[config.mk]
export PLATFORM = asap7
export DESIGN_NAME = vector_issue_ctrl
export DESIGN_NICKNAME = d
export VERILOG_FILES = /design/src/rtl/vector_ctrl_pkg.sv /design/src/rtl/ctrl_decode.sv /design/src/rtl/vector_issue_ctrl.sv
export SDC_FILE = /design/constraint.sdc
export NUM_CORES = 1
export LEC_CHECK = 0
export BUFFER_PORTS_ARGS = -buffer_cell BUFx2_ASAP7_75t_R
export CAP_MARGIN = 30
export CORE_ASPECT_RATIO = 0.5
export CORE_MARGIN = 1.2
export CORE_UTILIZATION = 30
export CORNER = TC
export DETAILED_ROUTE_END_ITERATION = 6
export MAX_ROUTING_LAYER = M5
export PLACE_DENSITY_LB_ADDON = 0.25
export SLEW_MARGIN = 20
export SYNTH_ARGS = -nofsm -noshare
export SYNTH_HDL_FRONTEND = slang
export SYNTH_HIERARCHICAL = 1
export SYNTH_MINIMUM_KEEP_SIZE = 0
export SYNTH_SLANG_ARGS = --single-unit
[constraint.sdc]
# times in ps, capacitances in fF
create_clock -name clk -period 690 [get_ports clk]
set_input_delay 34.5 -clock clk [delete_from_list [all_inputs] [get_ports clk]]
set_output_delay 34.5 -clock clk [all_outputs]
set_load 0.5 [all_outputs]
[src/rtl/vector_ctrl_pkg.sv]
// Shared types for the vector issue controller: control bundle, opcode classes,
// ALU source-3 selects and the beat-count helper.
package vector_ctrl_pkg;

  typedef enum logic [1:0] {
    CTRL = 2'b00,
    MEM  = 2'b01,
    DATA = 2'b10
  } instr_type_e;

  localparam logic [1:0] SRC3_PC  = 2'b00;
  localparam logic [1:0] SRC3_REG = 2'b01;
  localparam logic [1:0] SRC3_IMM = 2'b10;
  localparam logic [1:0] SRC3_BR  = 2'b11;

  typedef struct packed {
    logic       jump_i;
    logic       jump_ci;
    logic       jump_cd;
    logic       mem_to_reg;
    logic       mem_write;
    logic       imm_src;
    logic       vector_op;
    logic       alu_src1;
    logic       alu_src2;
    logic       reg_v_write;
    logic       reg_s_write;
    logic [1:0] alu_op;
    logic [1:0] alu_src3;
  } ctrl_t;

  function automatic int unsigned beats_f(input int unsigned vlen, input int unsigned lanes);
    return (lanes == 0) ? 0 : vlen / lanes;
  endfunction

endpackage

[src/rtl/ctrl_decode.sv]
// Combinational opcode decoder: (type, func, imm, vector) -> control bundle plus legality.
module ctrl_decode
  import vector_ctrl_pkg::*;
(
  input  logic [1:0] instruction_type,
  input  logic [1:0] func,
  input  logic       imm,
  input  logic       vector,
  output ctrl_t      ctrl,
  output logic       legal
);

  always_comb begin
    ctrl  = '0;
    legal = 1'b0;
    case (instr_type_e'(instruction_type))
      CTRL: begin
        if (func == 2'b00 && !imm) begin
          legal         = 1'b1;
          ctrl.jump_ci  = 1'b1;
          ctrl.imm_src  = 1'b1;
          ctrl.alu_src3 = SRC3_BR;
        end else if (func == 2'b00 && imm) begin
          legal         = 1'b1;
          ctrl.jump_i   = 1'b1;
          ctrl.alu_src3 = SRC3_PC;
        end else if (func == 2'b01 && !imm) begin
          legal         = 1'b1;
          ctrl.jump_cd  = 1'b1;
          ctrl.imm_src  = 1'b1;
          ctrl.alu_src3 = SRC3_BR;
        end
      end
      MEM: begin
        if (func == 2'b00 || func == 2'b01) begin
          legal          = 1'b1;
          ctrl.imm_src   = 1'b1;
          ctrl.alu_src3  = SRC3_IMM;
          ctrl.alu_src1  = vector;
          ctrl.vector_op = vector;
          if (func == 2'b00) begin
            ctrl.mem_write = 1'b1;
          end else begin
            ctrl.mem_to_reg  = 1'b1;
            ctrl.reg_v_write = vector;
            ctrl.reg_s_write = !vector;
          end
        end
      end
      DATA: begin
        if (imm) begin
          // Immediate form is always scalar regardless of the vector flag.
          legal            = 1'b1;
          ctrl.imm_src     = 1'b1;
          ctrl.alu_src3    = SRC3_IMM;
          ctrl.reg_s_write = 1'b1;
          ctrl.alu_op      = func;
        end else if (func != 2'b11 && (func != 2'b10 || vector)) begin
          legal            = 1'b1;
          ctrl.alu_src3    = SRC3_REG;
          ctrl.alu_op      = func;
          ctrl.alu_src2    = vector;
          ctrl.vector_op   = vector;
          ctrl.reg_v_write = vector;
          ctrl.reg_s_write = !vector;
        end
      end
      default: ;
    endcase
  end

endmodule

[src/rtl/vector_issue_ctrl.sv]
// Decode-and-issue controller: registers the decoded bundle and splits vector ops into
// VLEN/LANES beats. Optional illegal-instruction trap beat under ILLEGAL_TRAP_EN.
module vector_issue_ctrl
  import vector_ctrl_pkg::*;
#(
  parameter int unsigned VLEN  = 16,
  parameter int unsigned LANES = 4
) (
  input  logic       clk,
  input  logic       rst,
  input  logic       flush,
  input  logic       in_valid,
  output logic       in_ready,
  input  logic [1:0] instruction_type,
  input  logic [1:0] func,
  input  logic       imm,
  input  logic       vector,
  output logic       out_valid,
  input  logic       out_ready,
  output logic       JumpI,
  output logic       JumpCI,
  output logic       JumpCD,
  output logic       MemToReg,
  output logic       MemWrite,
  output logic       ImmSrc,
  output logic       VectorOp,
  output logic       ALUSrc1,
  output logic       ALUSrc2,
  output logic       RegVWrite,
  output logic       RegSWrite,
  output logic [1:0] ALUOp,
  output logic [1:0] ALUSrc3,
  output logic [((beats_f(VLEN, LANES) > 1) ? $clog2(beats_f(VLEN, LANES)) : 1)-1:0] beat_idx,
  output logic [((VLEN > 1) ? $clog2(VLEN) : 1)-1:0] elem_base,
  output logic       last_beat
`ifdef ILLEGAL_TRAP_EN
  ,
  output logic       illegal,
  output logic       illegal_seen
`endif
);

  localparam int unsigned BEATS = beats_f(VLEN, LANES);
  localparam int unsigned BIW   = (BEATS > 1) ? $clog2(BEATS) : 1;
  localparam int unsigned EBW   = (VLEN > 1) ? $clog2(VLEN) : 1;

  if (LANES == 0 || VLEN % LANES != 0) begin : g_bad_cfg
    $error("vector_issue_ctrl: VLEN must be a non-zero multiple of LANES");
  end

  typedef enum logic {IDLE = 1'b0, ISSUE = 1'b1} state_e;

  state_e           state_q, state_d;
  ctrl_t            ctrl_q, ctrl_d;
  logic [BIW-1:0]   beat_q, beat_d;
  logic [EBW-1:0]   elem_q, elem_d;
  ctrl_t            dec_ctrl;
  logic             dec_legal;
  logic             fire;
  logic             accept;
`ifdef ILLEGAL_TRAP_EN
  logic             illegal_q, illegal_d;
  logic             seen_q, seen_d;
`endif

  ctrl_decode u_dec (
    .instruction_type(instruction_type),
    .func            (func),
    .imm             (imm),
    .vector          (vector),
    .ctrl            (dec_ctrl),
    .legal           (dec_legal)
  );

  assign out_valid = (state_q == ISSUE);
  assign last_beat = out_valid && (!ctrl_q.vector_op || beat_q == BIW'(BEATS - 1));
  assign in_ready  = !out_valid || (out_ready && last_beat);
  assign fire      = out_valid && out_ready;
  assign accept    = in_valid && in_ready && !flush;

  // Next-state: flush squashes everything, otherwise drain beats and reload on accept.
  always_comb begin
    state_d = state_q;
    ctrl_d  = ctrl_q;
    beat_d  = beat_q;
`ifdef ILLEGAL_TRAP_EN
    illegal_d = illegal_q;
    seen_d    = seen_q;
`endif
    if (flush) begin
      state_d = IDLE;
      ctrl_d  = '0;
      beat_d  = '0;
`ifdef ILLEGAL_TRAP_EN
      illegal_d = 1'b0;
`endif
    end else begin
      if (fire) begin
        if (last_beat) begin
          state_d = IDLE;
          ctrl_d  = '0;
          beat_d  = '0;
`ifdef ILLEGAL_TRAP_EN
          illegal_d = 1'b0;
`endif
        end else begin
          beat_d = beat_q + BIW'(1);
        end
      end
      if (accept) begin
`ifdef ILLEGAL_TRAP_EN
        state_d   = ISSUE;
        ctrl_d    = dec_legal ? dec_ctrl : '0;
        beat_d    = '0;
        illegal_d = !dec_legal;
        seen_d    = seen_q | !dec_legal;
`else
        if (dec_legal) begin
          state_d = ISSUE;
          ctrl_d  = dec_ctrl;
          beat_d  = '0;
        end
`endif
      end
    end
    elem_d = EBW'(beat_d * LANES);
  end

  always_ff @(posedge clk) begin
    if (rst) begin
      state_q <= IDLE;
      ctrl_q  <= '0;
      beat_q  <= '0;
      elem_q  <= '0;
`ifdef ILLEGAL_TRAP_EN
      illegal_q <= 1'b0;
      seen_q    <= 1'b0;
`endif
    end else begin
      state_q <= state_d;
      ctrl_q  <= ctrl_d;
      beat_q  <= beat_d;
      elem_q  <= elem_d;
`ifdef ILLEGAL_TRAP_EN
      illegal_q <= illegal_d;
      seen_q    <= seen_d;
`endif
    end
  end

  assign JumpI     = ctrl_q.jump_i;
  assign JumpCI    = ctrl_q.jump_ci;
  assign JumpCD    = ctrl_q.jump_cd;
  assign MemToReg  = ctrl_q.mem_to_reg;
  assign MemWrite  = ctrl_q.mem_write;
  assign ImmSrc    = ctrl_q.imm_src;
  assign VectorOp  = ctrl_q.vector_op;
  assign ALUSrc1   = ctrl_q.alu_src1;
  assign ALUSrc2   = ctrl_q.alu_src2;
  assign RegVWrite = ctrl_q.reg_v_write;
  assign RegSWrite = ctrl_q.reg_s_write;
  assign ALUOp     = ctrl_q.alu_op;
  assign ALUSrc3   = ctrl_q.alu_src3;
  assign beat_idx  = beat_q;
  assign elem_base = elem_q;
`ifdef ILLEGAL_TRAP_EN
  assign illegal      = illegal_q;
  assign illegal_seen = seen_q;
`endif

endmodule

Word-level counts from Yosys, hierarchy flattened

Cells that the tools add are included.

Equal/unequal tests: 6
Add/subtract/negate cells: 1
Mux-type cells: 50
Reduce and logical (&&, ||, !) cells: 21

Operators by type and width:

| operator                                                         | count |
|---|---|
| 15-bit two-way mux                                               | 4 |
| 2-bit two-way mux                                                | 14 |
| 1-bit two-way mux                                                | 23 |
| 5-bit two-way mux                                                | 2 |
| 1-bit logical AND                                                | 9 |
| 7-bit two-way mux                                                | 1 |
| 1-bit case mux with 3 select lines                               | 2 |
| 2-bit case mux with 3 select lines                               | 1 |
| 1-bit zero test                                                  | 5 |
| 2-bit by 1-bit == test with 1-bit output (second input constant) | 2 |
| 2-bit == test (second input constant)                            | 2 |
| 2-bit zero test                                                  | 2 |
| 1-bit logical OR                                                 | 4 |
| 2-bit inequality test (second input constant)                    | 2 |
| 2-bit case mux with 2 select lines                               | 1 |
| 3-bit two-way mux                                                | 1 |
| 2-bit by 1-bit adder with 2-bit output (second input constant)   | 1 |
| 1-bit case mux with 2 select lines                               | 1 |
| 2-bit OR reduction                                               | 1 |

Output and inout bits: 24
Input bits: 11
Word-level logic and storage cells: 94
Register bits: 20

Logic depth before layout (Yosys ltp)

Gate-level depths: netlist (run 1).

Depth in word-level cells: 9
Mapped depth: 10
Gate-level depth less buffers: 8

Modules after synthesis

The synthesis (run 1) kept the hierarchy.

Modules (own cells, without submodules):

| module            | area each (um2) | cells each | sequential area each (um2) | times used |
|---|---|---|---|---|
| vector_issue_ctrl | 12.028          | 99         | 5.249                      | 1 |
| ctrl_decode       | 4.141           | 43         | 0.000                      | 1 |

Worst setup path after synthesis (run 1)

Ideal clock, no wire load.

Path type: input port to flip-flop
Start point: input instruction_type[0]
End point: register elem_q[3], in the netlist elem_base[3]
Setup time: 6.8 ps
Setup slack: 414.8 ps
Required time: 683.2 ps
Buffers on the path: 2
Cell stages on the path: 10
Data arrival time: 268.4 ps
Cell sequence: BUFx6f INVx5 AND2x2 AOI22x1 OA222x2 INVx1 OR3x1 AO21x2 BUFx6f OA211x2

Longest elaborated chain between the ends: 5

Ends and longest elaborated chain:

| element                                     | RTL line                 | text |
|---|---|---|
| start, declared                             | vector_issue_ctrl.sv:14  | `input logic [1:0] instruction_type,` |
| 2-bit == test, or another cell as far along | ctrl_decode.sv:16        | `case (instr_type_e'(instruction_type))` |
| 1-bit case mux with 3 select lines (*)      | ctrl_decode.sv:16        |  |
| net dec_legal                               | vector_issue_ctrl.sv:58  | `logic dec_legal;` |
| 2-bit two-way mux (*)                       | vector_issue_ctrl.sv:118 | `if (dec_legal) begin` |
| 2-bit two-way mux (*)                       | vector_issue_ctrl.sv:110 | `if (accept) begin` |
| 2-bit two-way mux (*)                       | vector_issue_ctrl.sv:90  | `if (flush) begin` |
| end signal, assigned                        | vector_issue_ctrl.sv:143 | `elem_q <= elem_d;` |
| end, declared                               | vector_issue_ctrl.sv:56  | `logic [EBW-1:0] elem_q, elem_d;` |

The timed path passes the listed nets; every way through them passes the cells marked *.
A chain may end at the register's enable or synchronous reset.

Final worst setup path (run 1)

Same ends and word-level chain as after synthesis.

==> reports/metrics.cfg, run 1 <==
[routing]
drt_iter0_drc = 46
drtPass1Iterations = 2
vias = 1258
ant_nets = 0
post_drt_via_cell_ratio = 6.23
wl_per_cell_um = 1.62
route.detailed.drc = 0
drt-total-wl_um = 327

[floorplan]
core_um2 = 50.1
die-area_um2 = 97.0
rows = 18
io_pins = 35
dieHeight_um = 7.59
initial_core_util_pct = 32.3
dieWidth_um = 12.8

[yosys]
synth_seq_area_share_pct = 32.5
netlist_area_um2 = 16.2
ys_seq_elements = 18
synth_area_per_cell_um2 = 0.114
yosysWarnings = 33
synth_cells = 142
synth_cell_types = 33

[timing]
finalCriticalPeriod_ps = 251
fmax_mhz = 3980
setup_viol = 0
slew_viol_final = 0
min_period_over_period_pct = 36.4
hold_viol_final = 0
max_slew_margin_pct = 49.7
rsz0062_at_grt = false
layout_setup_ws_ps = 439
clock_skew_ps = 3.62
worst_slew_pin_slew_ps = 161
tns_ps = 0

[clocking]
ctsHtreeMaxLevel = 1
clockBufferDepth = 2
cts_setup_buffers = 0
cts_root_buffer = BUFx2
worstSkewPairLatency_ps = 46
cts_made_buffers = 3
clkSlewWorstSetupHoldPaths_ps = 34
cts_hold_buf = 0
cts_resized = 0
cts_tree = built
cts.sinks = 18

[worst_setup_path]
start_kind = input pin
cp.depth = 9
critPathBufInv = 3
r2r_slack_ps = 465
ff2ff_path_depth = 4
crit_start = instruction_type[0]
r2r-end = elem_base[3]
r2r-start = out_valid
worst_ep_arrival_time_ps = 295
critical_path.endpoint = elem_base[3]
path_max_fanout = 15
slowest_delay_ps = 47
crit_chain = BUFx2 -> INVx5 -> AND2x2 -> AOI22x1 -> OA222x2 -> INVx1 -> OR3x1 -> AO21x2 -> OA211x2
critical_path_class = input pin to flip-flop
cp.required_ps = 734
critical-path-top-delay-family = compound AO/OA/AOI/OAI gates
cp-end-kind = flip-flop
crit_slowest_cell = AO21x2

[final_layout]
fin_nets = 178
layout_commonest_cell = BUFx2
area.sequential_um2 = 5.25
postLayoutCoreUtil_pct = 37.3
most-common-layout-cells = BUFx2, INVx1, DFFHQNx1, AND2x2, AO32x1
area_growth_pct = 15.7
multi_input_area_um2 = 8.14
n_antenna_cell = 0
final_layout_size_suffix_gt1_share_pct = 45.2
n_fill_cell = 265

[place]
hpwl_um = 256
place_ws_ps = 388
port-buffer-count = 32
gp_congestion = 0.560

[grt]
gr-usage-all-layers_pct = 5.38
grt_pass1_vias = 1152
grt_start_max_net_pins = 31
grt-ovfl-total = 0
grt_pass1_wl_um = 533

[job]
max-cap-violations = 0

[power_and_ir_drop]
power.leakage_nw = 17.6
power_density_nw_per_um2 = 3100
irDropWorstVdd_mv = 0.788

[worst_hold_path]
min_delay_path_depth = 3
hp-class = input pin to flip-flop
hp-start = rst

[run_status]
status = complete, no violations

## synth_stat cells (all sizes together)
cell type | count | share of area (%)
NOR2 | 5 | 3.1
NAND2 | 1 | 0.54
AND3 | 7 | 4.5
OA222 | 1 | 1.1
AO21 | 6 | 3.4
AO32 | 14 | 10
OA21 | 6 | 3.8
OR3 | 2 | 1.1
AND4 | 2 | 1.4
AND2 | 17 | 9.6
TIELO | 1 | 0.27
OAI22 | 1 | 0.90
AOI211 | 1 | 1.1
DFFHQN | 18 | 32
OAI21 | 1 | 0.72
BUF | 13 | 7.6
OA211 | 4 | 2.9
OR5 | 3 | 2.3
OR4 | 3 | 1.9
INV | 33 | 9.4
OR2 | 2 | 1.1
AOI22 | 1 | 0.90
## stage by stage
stage               instance area (um2)  total power [mW]  hold slack, ps  std cells
global route                       18.7            0.0600            13.1        202
detailed placement                 18.4            0.0420            67.1        198
finish                             18.7            0.0580            16.1        202
global placement                   18.4            0.0420            67.2        198
CTS                                18.7            0.0583            15.0        202
floorplan                          16.2            0.0407            51.3        143
## metal layers
metal  wire length (um)  part of all wire, %  vias to the layer above  GRT usage (%)
M3                  133                   41                       72           7.13
M5                   21                  6.4                        0           1.95
M6                    0                    0                        0              -
M1                    -                    -                      525              -
M2                  146                   45                      638           9.66
M4                   26                  8.0                       23           1.59
M7                    0                    0                        -              -
## logic make-up (layout without fill, tap and decap cells)
| group | count (synthesis) | after routing | share of synthesized area (%) |
|---|---|---|---|
| buf+inv | 46 | 69 | 17.0 |
| simple gates | 42 | 42 | 25.4 |
| compound gates | 35 | 35 | 24.9 |
| flops | 18 | 18 | 32.5 |
| other cells | 1 | 2 | 0.271 |
## registers in the layout, indices dropped and copies added, names as in the netlist
signal and flops:
ALUSrc2 1, JumpI 1, ImmSrc 1, JumpCD 1, RegSWrite 1, VectorOp 1
elem_base 2, out_valid 1, ALUSrc1 1, JumpCI 1, ALUOp 2, MemToReg 1
MemWrite 1, ALUSrc3 2, RegVWrite 1
## report_power, final
group	total (mW)	switching [mW]	leakage, nW	internal (mW)
Clock	0.0173	0.0102	0.341	0.00714
Sequential	0.0310	0.000119	3.94	0.0308
Combinational	0.00966	0.00571	13.3	0.00394
Total	0.0580	0.0160	17.6	0.0419
## how the worst min path moves through the flow
| stage | to | slack [ps] |
|---|---|---|
| floorplan | elem_base[2] | 51 |
| global placement | ALUOp[0] | 67 |
| detailed placement | ImmSrc | 67 |
| CTS | elem_base[2] | 15 |
| global route | elem_base[2] | 13 |
| finish | elem_base[2] | 16 |
## area by class of cell
type	instances	share of cell area, %
Clock buffer	4	1.79
Inverter	33	8.11
Multi-Input combinational cell	77	43.5
Sequential cell	18	28.1
Tap cell	36	5.61
Tie cell	2	0.468
Timing Repair Buffer	32	12.5
## tightest hold or removal path: stages
cell      delay [ps]
BUFx2             14
OR2x2             21
AOI211x1          11
Note: power is estimated with default switching activity, not from simulation.
==> run 2, diff against run 1 <==
--- a/config.mk
+++ b/config.mk
@@ -5,6 +5,7 @@
 export SDC_FILE = /design/constraint.sdc
 export NUM_CORES = 1
 export LEC_CHECK = 0
+export ABC_AREA = 1
 export BUFFER_PORTS_ARGS = -buffer_cell BUFx2_ASAP7_75t_R
 export CAP_MARGIN = 30
 export CORE_ASPECT_RATIO = 0.5
==> constraint.sdc (replaced) <==
# times in ps, capacitances in fF
create_clock -name clk -period 220 [get_ports clk]
set_input_delay 11 -clock clk [delete_from_list [all_inputs] [get_ports clk]]
set_output_delay 11 -clock clk [all_outputs]
set_load 0.5 [all_outputs]
==> reports/metrics.cfg, run 2 <==
[yosys]
synth_seq_area_share_pct = 29.9
yosysWarnings = 33
yosys.area.top_type = DFFHQNx1
synth_cell_types = 19
synthDominantCellAreaShare_pct = 29.9
async_flop_share_pct = 0
synth_area_per_cell_um2 = 0.113
netlist_area_um2 = 17.6
synth_cells = 155
ys.flop_type = DFFHQNx1
synth_area_leaders = DFFHQNx1, NAND2x1, OAI21x1, AOI21x1, AND2x2
ys_seq_elements = 18
synth_common_cells = INVx1, NAND2x1, DFFHQNx1, OAI21x1, AND2x2

[place]
hpwl_um = 283
dp.cells = 236
gp_congestion = 0.550
port-buffer-count = 32
place_ws_ps = -20.4
place_area_um2 = 22.1

[timing]
tns_ps = -3.92
min_period_over_period_pct = 102
clock_skew_ps = 3.10
worst_slew_pin_slew_ps = 92.7
finalCriticalPeriod_ps = 224
fin_hold_ws_ps = 2.48
fmax_mhz = 4470
rsz0062_at_grt = true
setup_viol = 1
max_slew_margin_pct = 71.0
layout_setup_ws_ps = -3.92
slew_viol_final = 0
hold_viol_final = 0

[routing]
drtPass1Iterations = 2
drt-total-wl_um = 335
drt_iter0_drc = 24
wl_m2_um = 157
wl_per_cell_um = 1.35
vias = 1296
ant_nets = 0
route.detailed.drc = 0
wl_m4_um = 14
post_drt_via_cell_ratio = 5.23
wl_m3_um = 145

[power_and_ir_drop]
p_total_mw = 0.205
power_density_nw_per_um2 = 8820
power.leakage_nw = 23.4
irDropWorstVdd_mv = 3.20

[final_layout]
finalNonFillerCells = 248
postLayoutCoreUtil_pct = 42.2
final_layout_size_suffix_gt1_share_pct = 43.8
most-common-layout-cells = BUFx2, BUFx3, INVx1, NAND2x1
n_antenna_cell = 0
layout_commonest_cell = BUFx2
design_area_um2 = 23.3
area_growth_pct = 32.6
fin_nets = 222

[floorplan]
rows = 19
dieHeight_um = 7.81
dieWidth_um = 13.2
die-area_um2 = 103
io_pins = 35
initial_core_util_pct = 31.8
core_um2 = 55.1

[worst_setup_path]
path_max_fanout = 2
cp.required_ps = 209
cp-end-kind = primary output
critical_path_class = flip-flop to primary output
start_kind = flip-flop
worst_ep_arrival_time_ps = 213

[grt]
grt-ovfl-total = 0
grt_pass1_vias = 1303
grt_pass1_wl_um = 560
gr-usage-all-layers_pct = 5.52
grt_start_max_net_pins = 13

[job]
max-cap-violations = 0

[clocking]
cts.sinks = 18
cts_made_buffers = 3
worstSkewPairLatency_ps = 52
clkSlewWorstSetupHoldPaths_ps = 23
clockBufferDepth = 2
cts_tree = built
cts_root_buffer = BUFx4
cts_hold_buf = 0
ctsHtreeMaxLevel = 1

[run_status]
status = complete, but fails checks
violations = negative setup slack

[worst_hold_path]
hp-class = input pin to flip-flop

-- run 2: what timing repair did --
action,CTS,global route
pin swaps,1,1
setup endpoints to repair,1,1
setup buffers,6,2
cloned,0,0
resized for setup,2,0
-- run 2: area by class of cell --
type	instances	area [um2]
tie cells	2	0.0875
clock buffers	4	0.423
inverters	29	1.43
multi-input cells	98	10.1
well taps	38	1.11
repair buffers	59	4.88
flip-flops and latches	18	5.25
fillers	333	31.8
-- run 2: worst max-delay path: stages, from the launching register on --
cell	delay, ps
DFFHQNx1	68
INVx5	13
OAI21x1	14
AOI21x1	18
BUFx3	24
INVx2	7
BUFx3	17
-- run 2: kinds of logic (layout without fill, tap and decap cells) --
| group | after synthesis | count (layout) | synth area share, % |
|---|---|---|---|
| compound gates | 38 | 38 | 24.4 |
| buf+inv | 38 | 92 | 12.6 |
| flops | 18 | 18 | 29.9 |
| other cells | 1 | 2 | 0.249 |
| simple gates | 60 | 60 | 32.8 |
-- run 2: final timing paths --
kind	start	end	slack [ps]	cells after the start
worst min register to register	ALUSrc3[0]	ALUSrc3[0]	51	1
worst max-delay path	VectorOp	in_ready	-4	6
worst max register to register	VectorOp	VectorOp	10	7
worst min-delay path	in_valid	out_valid	2	4
-- run 2: where the power goes --
group / leakage, nW / switching [mW] / internal, mW / total [mW]
clock network: 0.495 / 0.0323 / 0.0330 / 0.0653
registers: 3.94 / 0.000538 / 0.0970 / 0.0976
logic: 19.0 / 0.0244 / 0.0181 / 0.0425
-- run 2: metal layers --
metal	global-route usage (%)	share of wire, %
M6	-	0
M2	9.54	47
M5	1.85	5.1
M4	1.05	4.2
M3	8.22	43
M7	-	0
==> run 3, diff against run 2 <==
--- a/config.mk
+++ b/config.mk
@@ -10,7 +10,7 @@
 export CAP_MARGIN = 30
 export CORE_ASPECT_RATIO = 0.5
 export CORE_MARGIN = 1.2
-export CORE_UTILIZATION = 30
+export CORE_UTILIZATION = 48
 export CORNER = TC
 export DETAILED_ROUTE_END_ITERATION = 6
 export MAX_ROUTING_LAYER = M5
==> reports/metrics.cfg, run 3 (same netlist as run 2, synthesis figures left out) <==
[worst_setup_path]
r2r-start = VectorOp
worst_ep_arrival_time_ps = 213
crit_start = VectorOp
cp.required_ps = 209
critical_path_class = flip-flop to primary output
start_kind = flip-flop
r2r_slack_ps = 6
cp-end-kind = primary output
path_max_fanout = 3

[grt]
grt_start_max_net_pins = 13
gr-usage-all-layers_pct = 7.70
grt_pass1_wl_um = 571
grt_pass1_vias = 1312
grt-ovfl-total = 0

[timing]
clock_skew_ps = 4.12
setup_viol = 1
finalCriticalPeriod_ps = 224
min_period_over_period_pct = 102
fin_hold_ws_ps = 7.17
hold_viol_final = 0
slew_viol_final = 0
max_slew_margin_pct = 70.9
rsz0062_at_grt = true
worst_slew_pin_slew_ps = 93.1
layout_setup_ws_ps = -3.80
fmax_mhz = 4470

[routing]
drt-total-wl_um = 311
vias = 1292
drtPass1Iterations = 2
wl_m2_um = 152
ant_nets = 0
post_drt_via_cell_ratio = 5.45
route.detailed.drc = 0
wl_m4_um = 20
wl_m3_um = 129
wl_per_cell_um = 1.31
drt_iter0_drc = 4

[floorplan]
rows = 15
io_pins = 35
dieWidth_um = 11.0
core_um2 = 34.3
die-area_um2 = 73.1
dieHeight_um = 6.68
initial_core_util_pct = 51.1

[clocking]
cts_tree = built
cts_made_buffers = 3
ctsHtreeMaxLevel = 1
clockBufferDepth = 2
worstSkewPairLatency_ps = 46
clkSlewWorstSetupHoldPaths_ps = 33
cts_hold_buf = 0
cts_root_buffer = BUFx2
cts.sinks = 18

[final_layout]
n_antenna_cell = 0
area_growth_pct = 29.4
postLayoutCoreUtil_pct = 66.2
n_fill_cell = 208
most-common-layout-cells = BUFx2, INVx1, NAND2x1, BUFx3, OAI21x1
final_layout_size_suffix_gt1_share_pct = 43.5
fin_nets = 219
layout_commonest_cell = BUFx2

[place]
gp_congestion = 0.621
hpwl_um = 277
port-buffer-count = 32
place_ws_ps = -19.1

[worst_hold_path]
hp-start = in_valid
hp-class = input pin to flip-flop

[power_and_ir_drop]
pwr-share-seq_pct = 50.5
netSwitchingFraction_pct = 28.9
power_density_nw_per_um2 = 8490
comb_power_share_pct = 22.1
irDropWorstVdd_mv = 3.07
p_sw_mw = 0.0557
clkPwrFrac_pct = 27.4
power.leakage_nw = 22.7
intPower_mw = 0.137
p_total_mw = 0.193

[job]
max-cap-violations = 0

[run_status]
violations = negative setup slack
status = complete, but fails checks

[run 3: cell types whose count changed in the layout (fill, tap and decap cells not counted)]
| cell | change |
|---|---|
| BUFx3 | -3 |
| BUFx2 | +3 |
| BUFx4 | -3 |
| DFFHQNx2 | +1 |
| DFFHQNx1 | -1 |
[run 3: path summary, 6_finish.rpt]
path               endpoint  depth (start not counted)
setup / recovery   in_ready                          6
hold / removal    out_valid                          4
setup reg to reg     JumpCI                          7
hold reg to reg     ALUSrc1                          1
[run 3: timing repair]
item / 4_1_cts / 5_1_grt
setup buffers: 4 / 1
endpoints found under the setup margin: 1 / 5
gates resized for setup: 3 / 0
pin swaps: 1 / 0
[run 3: power by group through the flow]
stage | Sequential, mW | Combinational [mW] | Clock, mW
CTS | 0.0973 | 0.0428 | 0.0544
finish | 0.0974 | 0.0426 | 0.0529
global placement | 0.102 | 0.0417 | 0
detailed placement | 0.102 | 0.0421 | 0
global route | 0.0973 | 0.0451 | 0.0574
floorplan | 0.102 | 0.0277 | 0
[run 3: final cells by class]
type | count | area, um2 | share of cell area [%]
multi-input combinational | 98 | 10.1 | 44.5
sequential | 18 | 5.26 | 23.2
timing repair buffer | 56 | 4.62 | 20.3
inverter | 29 | 1.43 | 6.29
tap | 30 | 0.875 | 3.85
clock buffer | 4 | 0.335 | 1.48
tie | 2 | 0.0875 | 0.385
[run 3: stage by stage]
stage,cell area (um2),setup TNS [ps],instances
3_3_place_gp,21.9,-162,228
3_5_place_dp,21.9,-253,228
2_1_floorplan,17.7,-83.2,156
6_report,22.7,-3.80,237
4_1_cts,22.6,-4.58,236
5_1_grt,22.7,-11.9,237
[run 3: metal layers]
layer  part of all wire [%]  global-route usage, %
M6                        0                      -
M3                       41                   11.2
M7                        0                      -
M4                      6.4                   2.27
M2                       49                   14.2
M5                      2.9                  0.858
[run 3: critical path: stages, from the launching register on]
cell      delay [ps]
DFFHQNx2          74
INVx5             12
OAI21x1           14
AOI21x1           17
BUFx3             24
INVx2              7
BUFx3             16
